<file path="config.mk">
export PLATFORM = asap7
export DESIGN_NAME = ecc_decode_ctrl
export DESIGN_NICKNAME = d
export VERILOG_FILES = /design/src/rtl/ecc_decode_ctrl.sv
export SDC_FILE = /design/constraint.sdc
export NUM_CORES = 1
export LEC_CHECK = 0
export BUFFER_PORTS_ARGS = -buffer_cell BUFx2_ASAP7_75t_R
export CORE_UTILIZATION = 35
export CORNER = BC
export CTS_CLUSTER_DIAMETER = 25
export DETAILED_ROUTE_END_ITERATION = 6
export GPL_TIMING_DRIVEN = 0
export HOLD_SLACK_MARGIN = 3.0
export PLACE_DENSITY = 0.56
export SLEW_MARGIN = 0
export SYNTH_ARGS = -nofsm -noshare
export SYNTH_HDL_FRONTEND = slang
export SYNTH_SLANG_ARGS = --single-unit
</file>
<file path="constraint.sdc">
# times in ps, capacitances in fF
create_clock -name clk -period 250 [get_ports clk]
set_input_delay 50 -clock clk [delete_from_list [all_inputs] [get_ports clk]]
set_output_delay 50 -clock clk [all_outputs]
set_load 10 [all_outputs]
</file>
<file path="src/rtl/ecc_decode_ctrl.sv">
// Sequencing controller for the Hamming(16,11) SECDED decode path: collects a
// codeword as two bytes, classifies/corrects it and keeps saturating error counts.
module ecc_decode_ctrl #(
    parameter int CNT_W = 8
) (
    input  logic             clk,
    input  logic             reset,
    input  logic             in_valid,
    output logic             in_ready,
    input  logic [7:0]       in_byte,
    output logic             out_valid,
    input  logic             out_ready,
    output logic [10:0]      out_data,
    output logic [1:0]       out_status,
    output logic [3:0]       out_syndrome,
    input  logic             cnt_clear,
    output logic [CNT_W-1:0] cnt_corr,
    output logic [CNT_W-1:0] cnt_dbl,
    output logic             busy
);

    typedef enum logic [2:0] {
        S_LSW = 3'd0,
        S_MSW = 3'd1,
        S_SYN = 3'd2,
        S_FIX = 3'd3,
        S_OUT = 3'd4
    } state_t;

    localparam logic [CNT_W-1:0] CNT_MAX = {CNT_W{1'b1}};

    state_t       state_r;
    logic [15:0]  cw_r;
    logic [3:0]   syn_r;
    logic         par_r;
    logic [15:0]  flip_s;
    logic [1:0]   status_s;
    logic [10:0]  data_s;
    logic         corr_inc_s;
    logic         dbl_inc_s;

    function automatic logic [3:0] calc_syndrome(input logic [15:0] cw);
        logic [3:0] s;
        s = 4'd0;
        for (int i = 1; i < 16; i++) begin
            if (cw[i]) begin
                s = s ^ i[3:0];
            end else begin
                s = s;
            end
        end
        return s;
    endfunction

    function automatic logic calc_parity(input logic [15:0] cw);
        return ^cw;
    endfunction

    function automatic logic [10:0] extract_data(input logic [15:0] cw);
        return {cw[15:9], cw[7:5], cw[3]};
    endfunction

    // Classification: odd overall parity means a single flip at position s (s=0 is p0).
    always_comb begin
        flip_s   = 16'd0;
        status_s = 2'b00;
        if (par_r) begin
            flip_s   = 16'd1 << syn_r;
            status_s = 2'b01;
        end else if (syn_r != 4'd0) begin
            status_s = 2'b10;
        end else begin
            status_s = 2'b00;
        end
        data_s     = extract_data(cw_r ^ flip_s);
        corr_inc_s = (state_r == S_FIX) && (status_s == 2'b01);
        dbl_inc_s  = (state_r == S_FIX) && (status_s == 2'b10);
    end

    // Message sequencing FSM with registered handshake and result outputs.
    always_ff @(posedge clk) begin
        if (reset) begin
            state_r      <= S_LSW;
            cw_r         <= 16'd0;
            syn_r        <= 4'd0;
            par_r        <= 1'b0;
            in_ready     <= 1'b1;
            out_valid    <= 1'b0;
            out_data     <= 11'd0;
            out_status   <= 2'b00;
            out_syndrome <= 4'd0;
            busy         <= 1'b0;
        end else begin
            case (state_r)
                S_LSW: begin
                    if (in_valid) begin
                        cw_r[7:0] <= in_byte;
                        state_r   <= S_MSW;
                        busy      <= 1'b1;
                    end
                end
                S_MSW: begin
                    if (in_valid) begin
                        cw_r[15:8] <= in_byte;
                        state_r    <= S_SYN;
                        in_ready   <= 1'b0;
                    end
                end
                S_SYN: begin
                    syn_r   <= calc_syndrome(cw_r);
                    par_r   <= calc_parity(cw_r);
                    state_r <= S_FIX;
                end
                S_FIX: begin
                    out_data     <= data_s;
                    out_status   <= status_s;
                    out_syndrome <= syn_r;
                    out_valid    <= 1'b1;
                    state_r      <= S_OUT;
                end
                S_OUT: begin
                    if (out_ready) begin
                        out_valid <= 1'b0;
                        in_ready  <= 1'b1;
                        busy      <= 1'b0;
                        state_r   <= S_LSW;
                    end
                end
                default: begin
                    state_r   <= S_LSW;
                    in_ready  <= 1'b1;
                    out_valid <= 1'b0;
                    busy      <= 1'b0;
                end
            endcase
        end
    end

    // Saturating statistics; a clear wins over a same-cycle increment.
    always_ff @(posedge clk) begin
        if (reset || cnt_clear) begin
            cnt_corr <= {CNT_W{1'b0}};
            cnt_dbl  <= {CNT_W{1'b0}};
        end else begin
            if (corr_inc_s && (cnt_corr != CNT_MAX)) begin
                cnt_corr <= cnt_corr + {{(CNT_W-1){1'b0}}, 1'b1};
            end
            if (dbl_inc_s && (cnt_dbl != CNT_MAX)) begin
                cnt_dbl <= cnt_dbl + {{(CNT_W-1){1'b0}}, 1'b1};
            end
        end
    end

endmodule

</file>
==> flow_summary_export.csv, run 1 <==
group,metric,value,unit
run_status,status,"completed",
sta,achievable-frequency,4813,MHz
placed_design,place.detailed.hpwl,606,um
power,ir_drop,0.004682,V
sta,hold_viol,0,
critical_path,path_delay_family,"simple AND/OR/NAND/NOR gates",
critical_path,cp.arrival,250,ps
clock_network,ctsHtreeMaxLevel,3,
yosys,synth-compound-area-share,0.1462,
floorplanning,floorplan.core_area,123.7,um2
clock_network,cts.sink_count,60,
critical_path,top_fanout_value_on_the_critical_path,8,
final_layout,areaGrowthSynthToFinish,17.22,%
sta,rsz0062_at_grt,"false",
critical_path,cp_num_cells,6,
yosys,yosys.area_share.adder,0,
min_path,worst_hold_startpoint,"cnt_clear",
critical_path,cp_cell_sequence,"INVx1, OR5x1, BUFx3, OR5x1, XNOR2x1, AND2x4",
sta,timing.final.max_slew_violations,0,
clock_network,ctsHoldBuffers,0,
final_layout,final.fill_count,655,
sta,setup_total_negative_slack,0,ps
clock_network,tritoncts,"built",
placed_design,numPortBuffers,47,
grt,globalRouteTotalUtil,0.05927,
sta,worst_slack,42.23,ps
yosys,seq_area_frac_synth,0.3959,
sta,timing.max_slew.rel_slack,0.8153,
yosys,syn-instance-count,328,
floorplanning,floorplan.die_area,175.2,um2
grt,grt_overflow_total,0,
routing,post-route-drc-count,0,
power,powerDensity,17420,nW/um2
yosys,postSynthRegisterBits,60,
clock_network,clock-root-buffer,"BUFx4_ASAP7_75t_R",
critical_path,r2r_cells,6,
power,power.static_leakage,33.99,nW
clock_network,max-clock-path-buffers,2,
yosys,synth-warning-count,1,
yosys,syn-num-nets,341,
clock_network,cts.repair.resized,0,
critical_path,reg2reg_slack,42,ps
grt,grt_pass1_wl,1316,um
final_layout,number_of_antenna_repair_diodes,0,
yosys,post_synth_and_or_nand_nor_area_fraction,0.2191,
min_path,hold_class,"in2reg",
yosys,post_synth_xor_area_fraction,0.1564,
critical_path,path_buf_inv,2,
yosys,main_combinational_cell_family_by_area_after_synthesis,"simple AND/OR/NAND/NOR gates",
placed_design,dp_worst_setup_slack,41.61,ps
yosys,ys_types,26,
clock_network,worstSkewPairLatency,45,ps
yosys,synth.cell_area,44.19,um2
routing,antenna_left,0,
sta,final_period_minus_worst_setup_slack,207.8,ps
floorplanning,pin_count,49,
sta,worst_slew_pin_slew,59.09,ps
clock_network,worst_setup_hold_path_clk_slew,15,ps
floorplanning,die_ht,13.24,um
floorplanning,initial_core_util,0.3571,
routing,num_vias,2989,
placed_design,gp_congestion,0.5347,
critical_path,worstSetupPathType,"reg2reg",
routing,detail_route.first_pass.iterations,3,
sta,layout_worst_path_cycle_share,0.8311,
yosys,syn_avg_cell_area,0.1347,um2
critical_path,crit_path_frequent_cell,"OR5x1_ASAP7_75t_R",
grt,grt_start_max_net_pins,11,
min_path,hold_path_depth,2,
final_layout,post_route_cells_drive_above_1_share,0.4578,
sta,fin_skew,2.737,ps
routing,drt_iter0_drc,79,
floorplanning,fp.dieW,13.24,um
critical_path,timing.rr.start,"state_r[2]",
routing,totalWireLength,809,um
routing,routed_via_count_divided_by_cell_count,6.319,
grt,grt_pass1_vias,2820,
critical_path,crit_path_required_time,293,ps
flow_run,cap_viol_max_count,0,
routing,wl_per_cell,1.710,um
critical_path,crit-reg2reg-capture,"cnt_dbl[3]",
critical_path,slowest_stage,"DFFHQNx1_ASAP7_75t_R",
critical_path,critical_path.endpoint_type,"register",
critical_path,timing.critical_path.from_type,"register",
clock_network,post-cts-setup-buffers,0,
final_layout,finalNetCount,399,
sta,finalSetupViolations,0,
critical_path,critical-path-max-stage-delay,53,ps
floorplanning,floorplan.rows,41,
min_path,worst_hold_path.endpoint,"cnt_dbl[7]",
clock_network,numCtsBuffers,9,
[per-layer routing]
layer	up-vias	global-route usage	wire length (um)
M7	-	0	0
M6	0	0	0
M5	0	0.03333	39
M4	40	0.02226	55
M3	109	0.1018	354
M2	1634	0.1376	360
M1	1206	-	-
[registers in the layout, summed over array words and instances (netlist names)]
| register | flops |
|---|---|
| busy | 1 |
| cnt_corr | 8 |
| cnt_dbl | 8 |
| cw_r | 16 |
| in_ready | 1 |
| out_data | 11 |
| out_status | 2 |
| out_syndrome | 4 |
| out_valid | 1 |
| par_r | 1 |
| state_r | 3 |
| syn_r | 4 |
[cell type report]
type	instances	area [um2]	share of cell area
buffer	20	1.633	0.03152
clock buffer	16	1.793	0.03462
inverter	46	2.012	0.03884
multi-input combinational	202	23.05	0.4450
sequential	60	17.50	0.3377
tap	82	2.391	0.04616
timing repair buffer	47	3.426	0.06614
[report_power, final]
group,internal (W),switching [W],leakage (nW),total (W)
sequential,0.000385,0.0000185,9.80,0.000403
combinational,0.000122,0.0000792,22.8,0.000201
clock,0.000169,0.000129,1.40,0.000298
total,0.000675,0.000227,34.0,0.000902
[cells by family after synthesis]
kind of cell	after synthesis
AOI/OAI and AO/OA	55
buffers and inverters	66
and+or+nand+nor	104
xor gates and xnor gates	43
DFF	60
[how the worst max path moves through the flow]
stage	startpoint	slack (ps)	endpoint
finish	state_r[2]	42	cnt_dbl[3]
global route	state_r[2]	39	cnt_dbl[3]
CTS	state_r[2]	44	cnt_dbl[3]
detailed placement	state_r[2]	42	cnt_dbl[4]
global placement	state_r[2]	41	cnt_corr[0]
floorplan	state_r[2]	51	cnt_dbl[3]
[cells in the mapped netlist]
master                instances  share of area
DFFHQNx1_ASAP7_75t_R         60           0.40
AND2x4_ASAP7_75t_R            1         0.0033
INVx1_ASAP7_75t_R            46          0.046
OAI21x1_ASAP7_75t_R           3         0.0079
NOR3x1_ASAP7_75t_R            1         0.0036
XOR2x2_ASAP7_75t_R            6          0.022
XNOR2x1_ASAP7_75t_R           1         0.0040
OR3x1_ASAP7_75t_R            13          0.026
AOI21x1_ASAP7_75t_R           2         0.0053
AND3x2_ASAP7_75t_R            1         0.0023
AOI211x1_ASAP7_75t_R          3          0.012
BUFx2_ASAP7_75t_R            16          0.026
BUFx6f_ASAP7_75t_R            2         0.0066
XNOR2x2_ASAP7_75t_R          36           0.13
AND3x1_ASAP7_75t_R           10          0.020
AND2x2_ASAP7_75t_R            4         0.0079
OR4x1_ASAP7_75t_R             4         0.0092
BUFx3_ASAP7_75t_R             2         0.0040
OR4x2_ASAP7_75t_R             2         0.0053
OR5x1_ASAP7_75t_R             7          0.018
AO21x1_ASAP7_75t_R            1         0.0020
AND4x1_ASAP7_75t_R            8          0.018
NOR2x1_ASAP7_75t_R           11          0.022
OA21x2_ASAP7_75t_R            7          0.016
NAND2x1_ASAP7_75t_R          42          0.083
OA211x2_ASAP7_75t_R          39           0.10
[per-stage QoR]
stage | utilization | area [um2] | instances | total power (W) | hold slack (ps)
after floorplan | - | 44.19 | 328 | 0.0005948 | 39.06
after global placement | 0.4041 | 50.01 | 457 | 0.0006170 | 40.76
after detailed placement | 0.4041 | 50.01 | 457 | 0.0006173 | 40.74
after CTS | 0.4186 | 51.80 | 473 | 0.0009092 | 9.735
after global routing | 0.4186 | 51.80 | 473 | 0.0009291 | 8.814
final | 0.4186 | 51.80 | 473 | 0.0009022 | 11.56
[cells in the final DEF (no fill, tap or decap), types with 6 or more instances in the layout]
cell type / netlist / routed
AND3x1_ASAP7_75t_R: 10 / 10
AND4x1_ASAP7_75t_R: 8 / 8
BUFx2_ASAP7_75t_R: 16 / 67
BUFx4_ASAP7_75t_R: 0 / 9
DFFHQNx1_ASAP7_75t_R: 60 / 60
INVx1_ASAP7_75t_R: 46 / 46
NAND2x1_ASAP7_75t_R: 42 / 42
NOR2x1_ASAP7_75t_R: 11 / 11
OA211x2_ASAP7_75t_R: 39 / 39
OA21x2_ASAP7_75t_R: 7 / 7
OR3x1_ASAP7_75t_R: 13 / 13
OR5x1_ASAP7_75t_R: 7 / 7
XNOR2x2_ASAP7_75t_R: 36 / 36
XOR2x2_ASAP7_75t_R: 6 / 6
No activity file was read; power rests on OpenSTA's default activity.
==> run 2: changes to the inputs <==
- ABC_AREA: default -> 1
- PLACE_DENSITY: 0.56 -> 0.58
- clock period: 250 -> 170 ps (I/O delays scaled with it)
==> run 2 against run 1 <==
Power is 56% higher. Critical path depth stayed put. Via count increased by 5.5%. Register-to-register slack got worse by 38 ps. Cell area increased by 12%. Critical path type unchanged. Critical endpoint is now par_r.
==> flow_summary_export.csv, run 2 <==
group,metric,value,unit
floorplanning,floorplan.die_area,187.3,um2
routing,detailroute.wirelength.m4,43,um
final_layout,register_ranked_first_by_flip_flop_count,"cw_r",
min_path,hold_class,"in2reg",
final_layout,postLayoutCoreUtil,0.4399,
yosys,yosys.area.top_type,"DFFHQNx1_ASAP7_75t_R",
yosys,synth_common_cells,"DFFHQNx1_ASAP7_75t_R, INVx1_ASAP7_75t_R, XOR2x2_ASAP7_75t_R, AOI21x1_ASAP7_75t_R, NAND2x1_ASAP7_75t_R",
sta,setup_total_negative_slack,0,ps
final_layout,areaGrowthSynthToFinish,21.13,%
routing,detail_route.first_pass.iterations,2,
critical_path,cp.arrival,207,ps
yosys,seq_area_frac_synth,0.3660,
run_status,status,"completed",
floorplanning,floorplan.core_area,131.7,um2
critical_path,timing.critical_path.from_type,"register",
final_layout,post_route_cells_drive_above_1_share,0.4796,
grt,grt_pass1_vias,2956,
final_layout,final_common_cell,"DFFHQNx1_ASAP7_75t_R",
clock_network,ctsHtreeMaxLevel,3,
flow_run,cap_viol_max_count,0,
grt,grt_overflow_total,0,
final_layout,number_of_flip_flops_in_the_largest_register,16,
critical_path,path_buf_inv,1,
yosys,dominantRegCellSynth,"DFFHQNx1_ASAP7_75t_R",
yosys,synth.cell_area,47.81,um2
sta,final_period_minus_worst_setup_slack,166.1,ps
placed_design,gp_congestion,0.5379,
routing,antenna_left,0,
yosys,postSynthRegisterBits,60,
clock_network,numCtsBuffers,9,
yosys,syn-instance-count,362,
floorplanning,floorplan.rows,42,
routing,wl_per_cell,1.629,um
final_layout,final.fill_count,681,
routing,routed_via_count_divided_by_cell_count,5.996,
critical_path,path_delay_family,"XOR/XNOR gates",
power,powerDensity,24360,nW/um2
sta,timing.max_slew.rel_slack,0.8150,
routing,num_vias,3154,
clock_network,clock-root-buffer,"BUFx4_ASAP7_75t_R",
routing,m3_wl,388,um
critical_path,worstSetupPathType,"reg2reg",
placed_design,place.detailed.hpwl,668.8,um
yosys,yosysTopAreaCellShare,0.3660,
routing,wl_m2,398,um
power,ir_drop,0.006856,V
grt,grt_start_max_net_pins,18,
critical_path,cp_cell_sequence,"XOR2x2, XOR2x2, XOR2x2, INVx1, NAND2x1, AOI21x1",
grt,globalRouteTotalUtil,0.05747,
yosys,ys_types,30,
yosys,syn-num-nets,375,
routing,post-route-drc-count,0,
clock_network,worst_setup_hold_path_clk_slew,15,ps
sta,rsz0062_at_grt,"true",
critical_path,slowest_stage,"DFFHQNx2_ASAP7_75t_R",
critical_path,crit_path_required_time,211,ps
sta,fin_skew,2.311,ps
final_layout,reg.largest.list,"cw_r (16), out_data (11)",
floorplanning,fp.dieW,13.69,um
sta,timing.final.max_slew_violations,0,
routing,drt_iter0_drc,36,
grt,grt_pass1_wl,1395,um
yosys,async_set_or_reset_register_ratio_after_synthesis,0,
power,power.static_leakage,40.29,nW
final_layout,finalNetCount,450,
yosys,synthMostInstantiatedCell,"DFFHQNx1_ASAP7_75t_R",
critical_path,critical_path.endpoint_type,"register",
final_layout,number_of_antenna_repair_diodes,0,
sta,achievable-frequency,6022,MHz
floorplanning,initial_core_util,0.3631,
critical_path,top_fanout_value_on_the_critical_path,4,
sta,worst_slew_pin_slew,59.19,ps
placed_design,numPortBuffers,47,
yosys,synthTopCellsByArea,"DFFHQNx1_ASAP7_75t_R, XOR2x2_ASAP7_75t_R, AOI21x1_ASAP7_75t_R, NAND2x1_ASAP7_75t_R, INVx1_ASAP7_75t_R",
clock_network,max-clock-path-buffers,2,
routing,totalWireLength,857,um
floorplanning,die_ht,13.69,um
sta,layout_worst_path_cycle_share,0.9768,
clock_network,tritoncts,"built",
sta,hold_viol,0,
yosys,syn_avg_cell_area,0.1321,um2
sta,finalSetupViolations,0,
final_layout,commonest_cells_after_routing_fill_and_taps_aside,"DFFHQNx1_ASAP7_75t_R, BUFx2_ASAP7_75t_R, INVx1_ASAP7_75t_R, XOR2x2_ASAP7_75t_R, AOI21x1_ASAP7_75t_R",
critical_path,crit_path_frequent_cell,"XOR2x2_ASAP7_75t_R",
yosys,synth-warning-count,1,
clock_network,worstSkewPairLatency,45,ps
floorplanning,pin_count,49,
sta,hold_ws,9.076,ps
critical_path,critical-path-max-stage-delay,49,ps
clock_network,cts.sink_count,60,
-- run 2: cells by family (layout without fill, tap and decap cells) --
family	count (synthesis)	count (layout)	synth area share
AOI/OAI and AO/OA	96	96	0.2153
and+or+nand+nor	91	92	0.1888
DFF	60	60	0.3660
xor gates and xnor gates	44	44	0.1476
buffers and inverters	71	150	0.08234
-- run 2: final timing paths --
| check | startpoint | to | cells past startpoint | slack (ps) |
|---|---|---|---|---|
| worst max-delay path | cw_r[15] | par_r | 6 | 4 |
| worst min-delay path | in_byte[4] | cw_r[4] | 2 | 9 |
| worst max register to register | cw_r[15] | par_r | 6 | 4 |
| worst min register to register | out_valid | out_valid | 1 | 37 |
-- run 2: timing repair --
action	CTS	global route
hold buffers	0	0
setup buffers	9	10
pin swaps	3	4
gates cloned	0	1
setup endpoints to repair	27	29
resized for setup	9	14
-- run 2: through the flow --
stage / instance area [um2] / setup WS [ps] / power (W) / std cells
floorplan: 48.20 / -1.897 / 0.0009377 / 362
global placement: 54.08 / -12.02 / 0.0009766 / 493
detailed placement: 54.08 / -12.57 / 0.0009782 / 493
CTS: 56.67 / -0.01431 / 0.001409 / 516
global route: 57.91 / -0.5698 / 0.001452 / 526
finish: 57.91 / 3.937 / 0.001411 / 526
-- run 2: where the power goes --
part           leakage (nW)  internal (W)  switching [W]
sequential             10.0      0.000575      0.0000262
clock                  1.40      0.000248       0.000188
combinational          28.9      0.000198       0.000175
-- run 2: area by class of cell --
type,instances,area [um2],share of cell area
Tap cell,84,2.449,0.04230
Buffer,11,1.021,0.01762
Sequential cell,60,17.57,0.3034
Inverter,57,2.829,0.04884
Multi-Input combinational cell,232,26.96,0.4655
Timing Repair Buffer,66,5.293,0.09139
Clock buffer,16,1.793,0.03097
-- run 2: layer usage --
layer / global-route usage / share of wire / up-vias
M7: 0 / 0 / -
M6: 0 / 0 / 0
M5: 0.02516 / 0.032 / 0
M4: 0.01705 / 0.050 / 35
M3: 0.1019 / 0.45 / 117
M2: 0.1387 / 0.46 / 1668
M1: - / - / 1334
==> run 3: changes to the inputs <==
- BUFFER_PORTS_ARGS: -buffer_cell BUFx2_ASAP7_75t_R -> -buffer_cell BUFx4_ASAP7_75t_R
==> run 3 against run 2 <==
Cell area up 3.0%. Sequential share of layout area down 0.87 points. Sequential power about the same. Cell count up 0.76%. Routed wire length up 2.0%. Combinational power up 2%. Non-clock buffer count up 4. Maximum frequency up 0.95%. Highest routed layer unchanged.
==> flow_summary_export.csv, run 3 (same netlist as run 2, synthesis figures left out) <==
group,metric,value,unit
run_status,status,"completed",
floorplanning,floorplan.rows,42,
grt,grt_pass1_wl,1402,um
routing,num_vias,3218,
routing,antenna_left,0,
sta,worst_slew_pin_slew,57.13,ps
power,ir_drop,0.005887,V
floorplanning,die_ht,13.69,um
critical_path,r2r_cells,6,
critical_path,reg2reg_slack,5,ps
critical_path,timing.rr.start,"cw_r[3]",
final_layout,number_of_flip_flops_in_the_largest_register,16,
sta,setup_total_negative_slack,0,ps
sta,finalSetupViolations,0,
clock_network,ctsHtreeMaxLevel,3,
sta,fin_skew,3.243,ps
final_layout,finalNetCount,454,
floorplanning,initial_core_util,0.3631,
routing,post-route-drc-count,0,
placed_design,placement.cell_area,55.45,um2
clock_network,clock-root-buffer,"BUFx4_ASAP7_75t_R",
routing,wl_per_cell,1.649,um
min_path,hold_path_depth,3,
sta,timing.max_slew.rel_slack,0.8215,
grt,globalRouteTotalUtil,0.05799,
power,share_comb_of_total_power,0.266,
grt,grt_pass1_vias,2980,
power,power.sequential.fraction,0.420,
final_layout,post_route_cells_drive_above_1_share,0.4865,
critical_path,crit-reg2reg-capture,"syn_r[0]",
final_layout,areaGrowthSynthToFinish,24.79,%
sta,layout_worst_path_cycle_share,0.9677,
clock_network,worstSkewPairLatency,46,ps
power,p_clk_frac,0.313,
sta,rsz0062_at_grt,"true",
routing,totalWireLength,874,um
clock_network,cts.sink_count,60,
power,internal-power,0.001035,W
critical_path,crit_path_required_time,208,ps
final_layout,final_design_area_no_fill,59.66,um2
critical_path,top_fanout_value_on_the_critical_path,4,
clock_network,ctsHoldBuffers,0,
floorplanning,floorplan.die_area,187.3,um2
min_path,worst_hold_path.endpoint,"in_ready",
final_layout,register_ranked_first_by_flip_flop_count,"cw_r",
routing,drt_iter0_drc,80,
sta,achievable-frequency,6079,MHz
sta,timing.final.max_slew_violations,0,
floorplanning,fp.dieW,13.69,um
critical_path,critical_path.endpoint_type,"register",
clock_network,max-clock-path-buffers,2,
final_layout,commonest_cells_after_routing_fill_and_taps_aside,"DFFHQNx1_ASAP7_75t_R, BUFx4_ASAP7_75t_R, INVx1_ASAP7_75t_R, XOR2x2_ASAP7_75t_R, AOI21x1_ASAP7_75t_R",
final_layout,number_of_antenna_repair_diodes,0,
floorplanning,floorplan.core_area,131.7,um2
min_path,hold_class,"in2reg",
routing,routed_via_count_divided_by_cell_count,6.072,
flow_run,cap_viol_max_count,0,
grt,grt_overflow_total,0,
power,power.static_leakage,42.59,nW
floorplanning,pin_count,49,
placed_design,gp_congestion,0.5348,
power,switching_power,0.0003934,W
critical_path,cp.arrival,202,ps
min_path,worst_hold_startpoint,"in_valid",
routing,detail_route.first_pass.iterations,3,
sta,hold_viol,0,
placed_design,place.detailed.hpwl,676.1,um
sta,final_period_minus_worst_setup_slack,164.5,ps
critical_path,timing.critical_path.from_type,"register",
final_layout,reg.largest.list,"cw_r (16), out_data (11)",
final_layout,postLayoutCoreUtil,0.4532,
clock_network,worst_setup_hold_path_clk_slew,17,ps
final_layout,final_common_cell,"DFFHQNx1_ASAP7_75t_R",
clock_network,numCtsBuffers,9,
power,powerDensity,23950,nW/um2
grt,grt_start_max_net_pins,18,
clock_network,tritoncts,"built",
placed_design,numPortBuffers,47,
critical_path,worstSetupPathType,"reg2reg",
power,switching_share,0.2754,
sta,hold_ws,11.82,ps
## run 3: changes by cell type in the layout (fill, tap and decap cells not counted)
cell / previous run / this run
DFFHQNx2_ASAP7_75t_R: 5 / 6
BUFx4_ASAP7_75t_R: 9 / 48
BUFx3_ASAP7_75t_R: 25 / 22
BUFx2_ASAP7_75t_R: 51 / 11
BUFx4f_ASAP7_75t_R: 2 / 10
DFFHQNx1_ASAP7_75t_R: 55 / 54
## run 3: power groups by stage
stage / clock network [W] / logic [W] / registers [W]
after floorplan: 0 / 0.000321 / 0.000617
after global placement: 0 / 0.000365 / 0.000620
after detailed placement: 0 / 0.000367 / 0.000620
after CTS: 0.000454 / 0.000371 / 0.000602
after global routing: 0.000470 / 0.000395 / 0.000602
final: 0.000447 / 0.000381 / 0.000601
## run 3: cell type report
| class | instances | area [um2] |
|---|---|---|
| plain buffers | 11 | 1.021 |
| fillers | 676 | 72.00 |
| clock buffers | 16 | 1.837 |
| inverters | 57 | 2.829 |
| well taps | 84 | 2.449 |
| multi-input cells | 232 | 26.96 |
| repair buffers | 70 | 6.984 |
| flip-flops and latches | 60 | 17.58 |
## run 3: how the worst max path moves through the flow
stage | slack (ps) | from | end
floorplan | -2 | cnt_dbl[0] | cnt_dbl[0]
global placement | -13 | state_r[1] | cnt_dbl[0]
finish | 5 | cw_r[3] | syn_r[0]
global route | -0.1 | cnt_dbl[1] | cnt_dbl[5]
CTS | -3 | state_r[0] | cnt_dbl[1]
detailed placement | -13 | state_r[1] | cnt_dbl[0]
## run 3: layer usage
layer  vias to the layer above  wire, um  GRT usage
M7                           -         0          0
M6                           0         0          0
M5                           0        35    0.02884
M4                          35        46    0.02080
M3                         120       401     0.1019
M2                        1721       391     0.1346
M1                        1342         -          -
## run 3: what timing repair did
action / CTS / global route
setup buffers: 8 / 16
cloned: 0 / 1
pin swaps: 14 / 10
setup endpoints to repair: 31 / 35
gates resized for setup: 9 / 14
## run 3: worst max-delay path: stages (launching register included)
cell and delay, ps:
DFFHQNx1_ASAP7_75t_R 53, XOR2x2_ASAP7_75t_R 34, XOR2x2_ASAP7_75t_R 25, XOR2x2_ASAP7_75t_R 21, INVx1_ASAP7_75t_R 8, NAND2x1_ASAP7_75t_R 8
AOI21x1_ASAP7_75t_R 8
## run 3: stage by stage
stage	total power (W)	instances	worst slack, ps
2_1_floorplan	0.0009377	362	-1.897
3_3_place_gp	0.0009851	493	-12.65
3_5_place_dp	0.0009870	493	-13.50
4_1_cts	0.001427	515	-2.726
5_1_grt	0.001468	530	-0.1078
6_report	0.001429	530	5.493
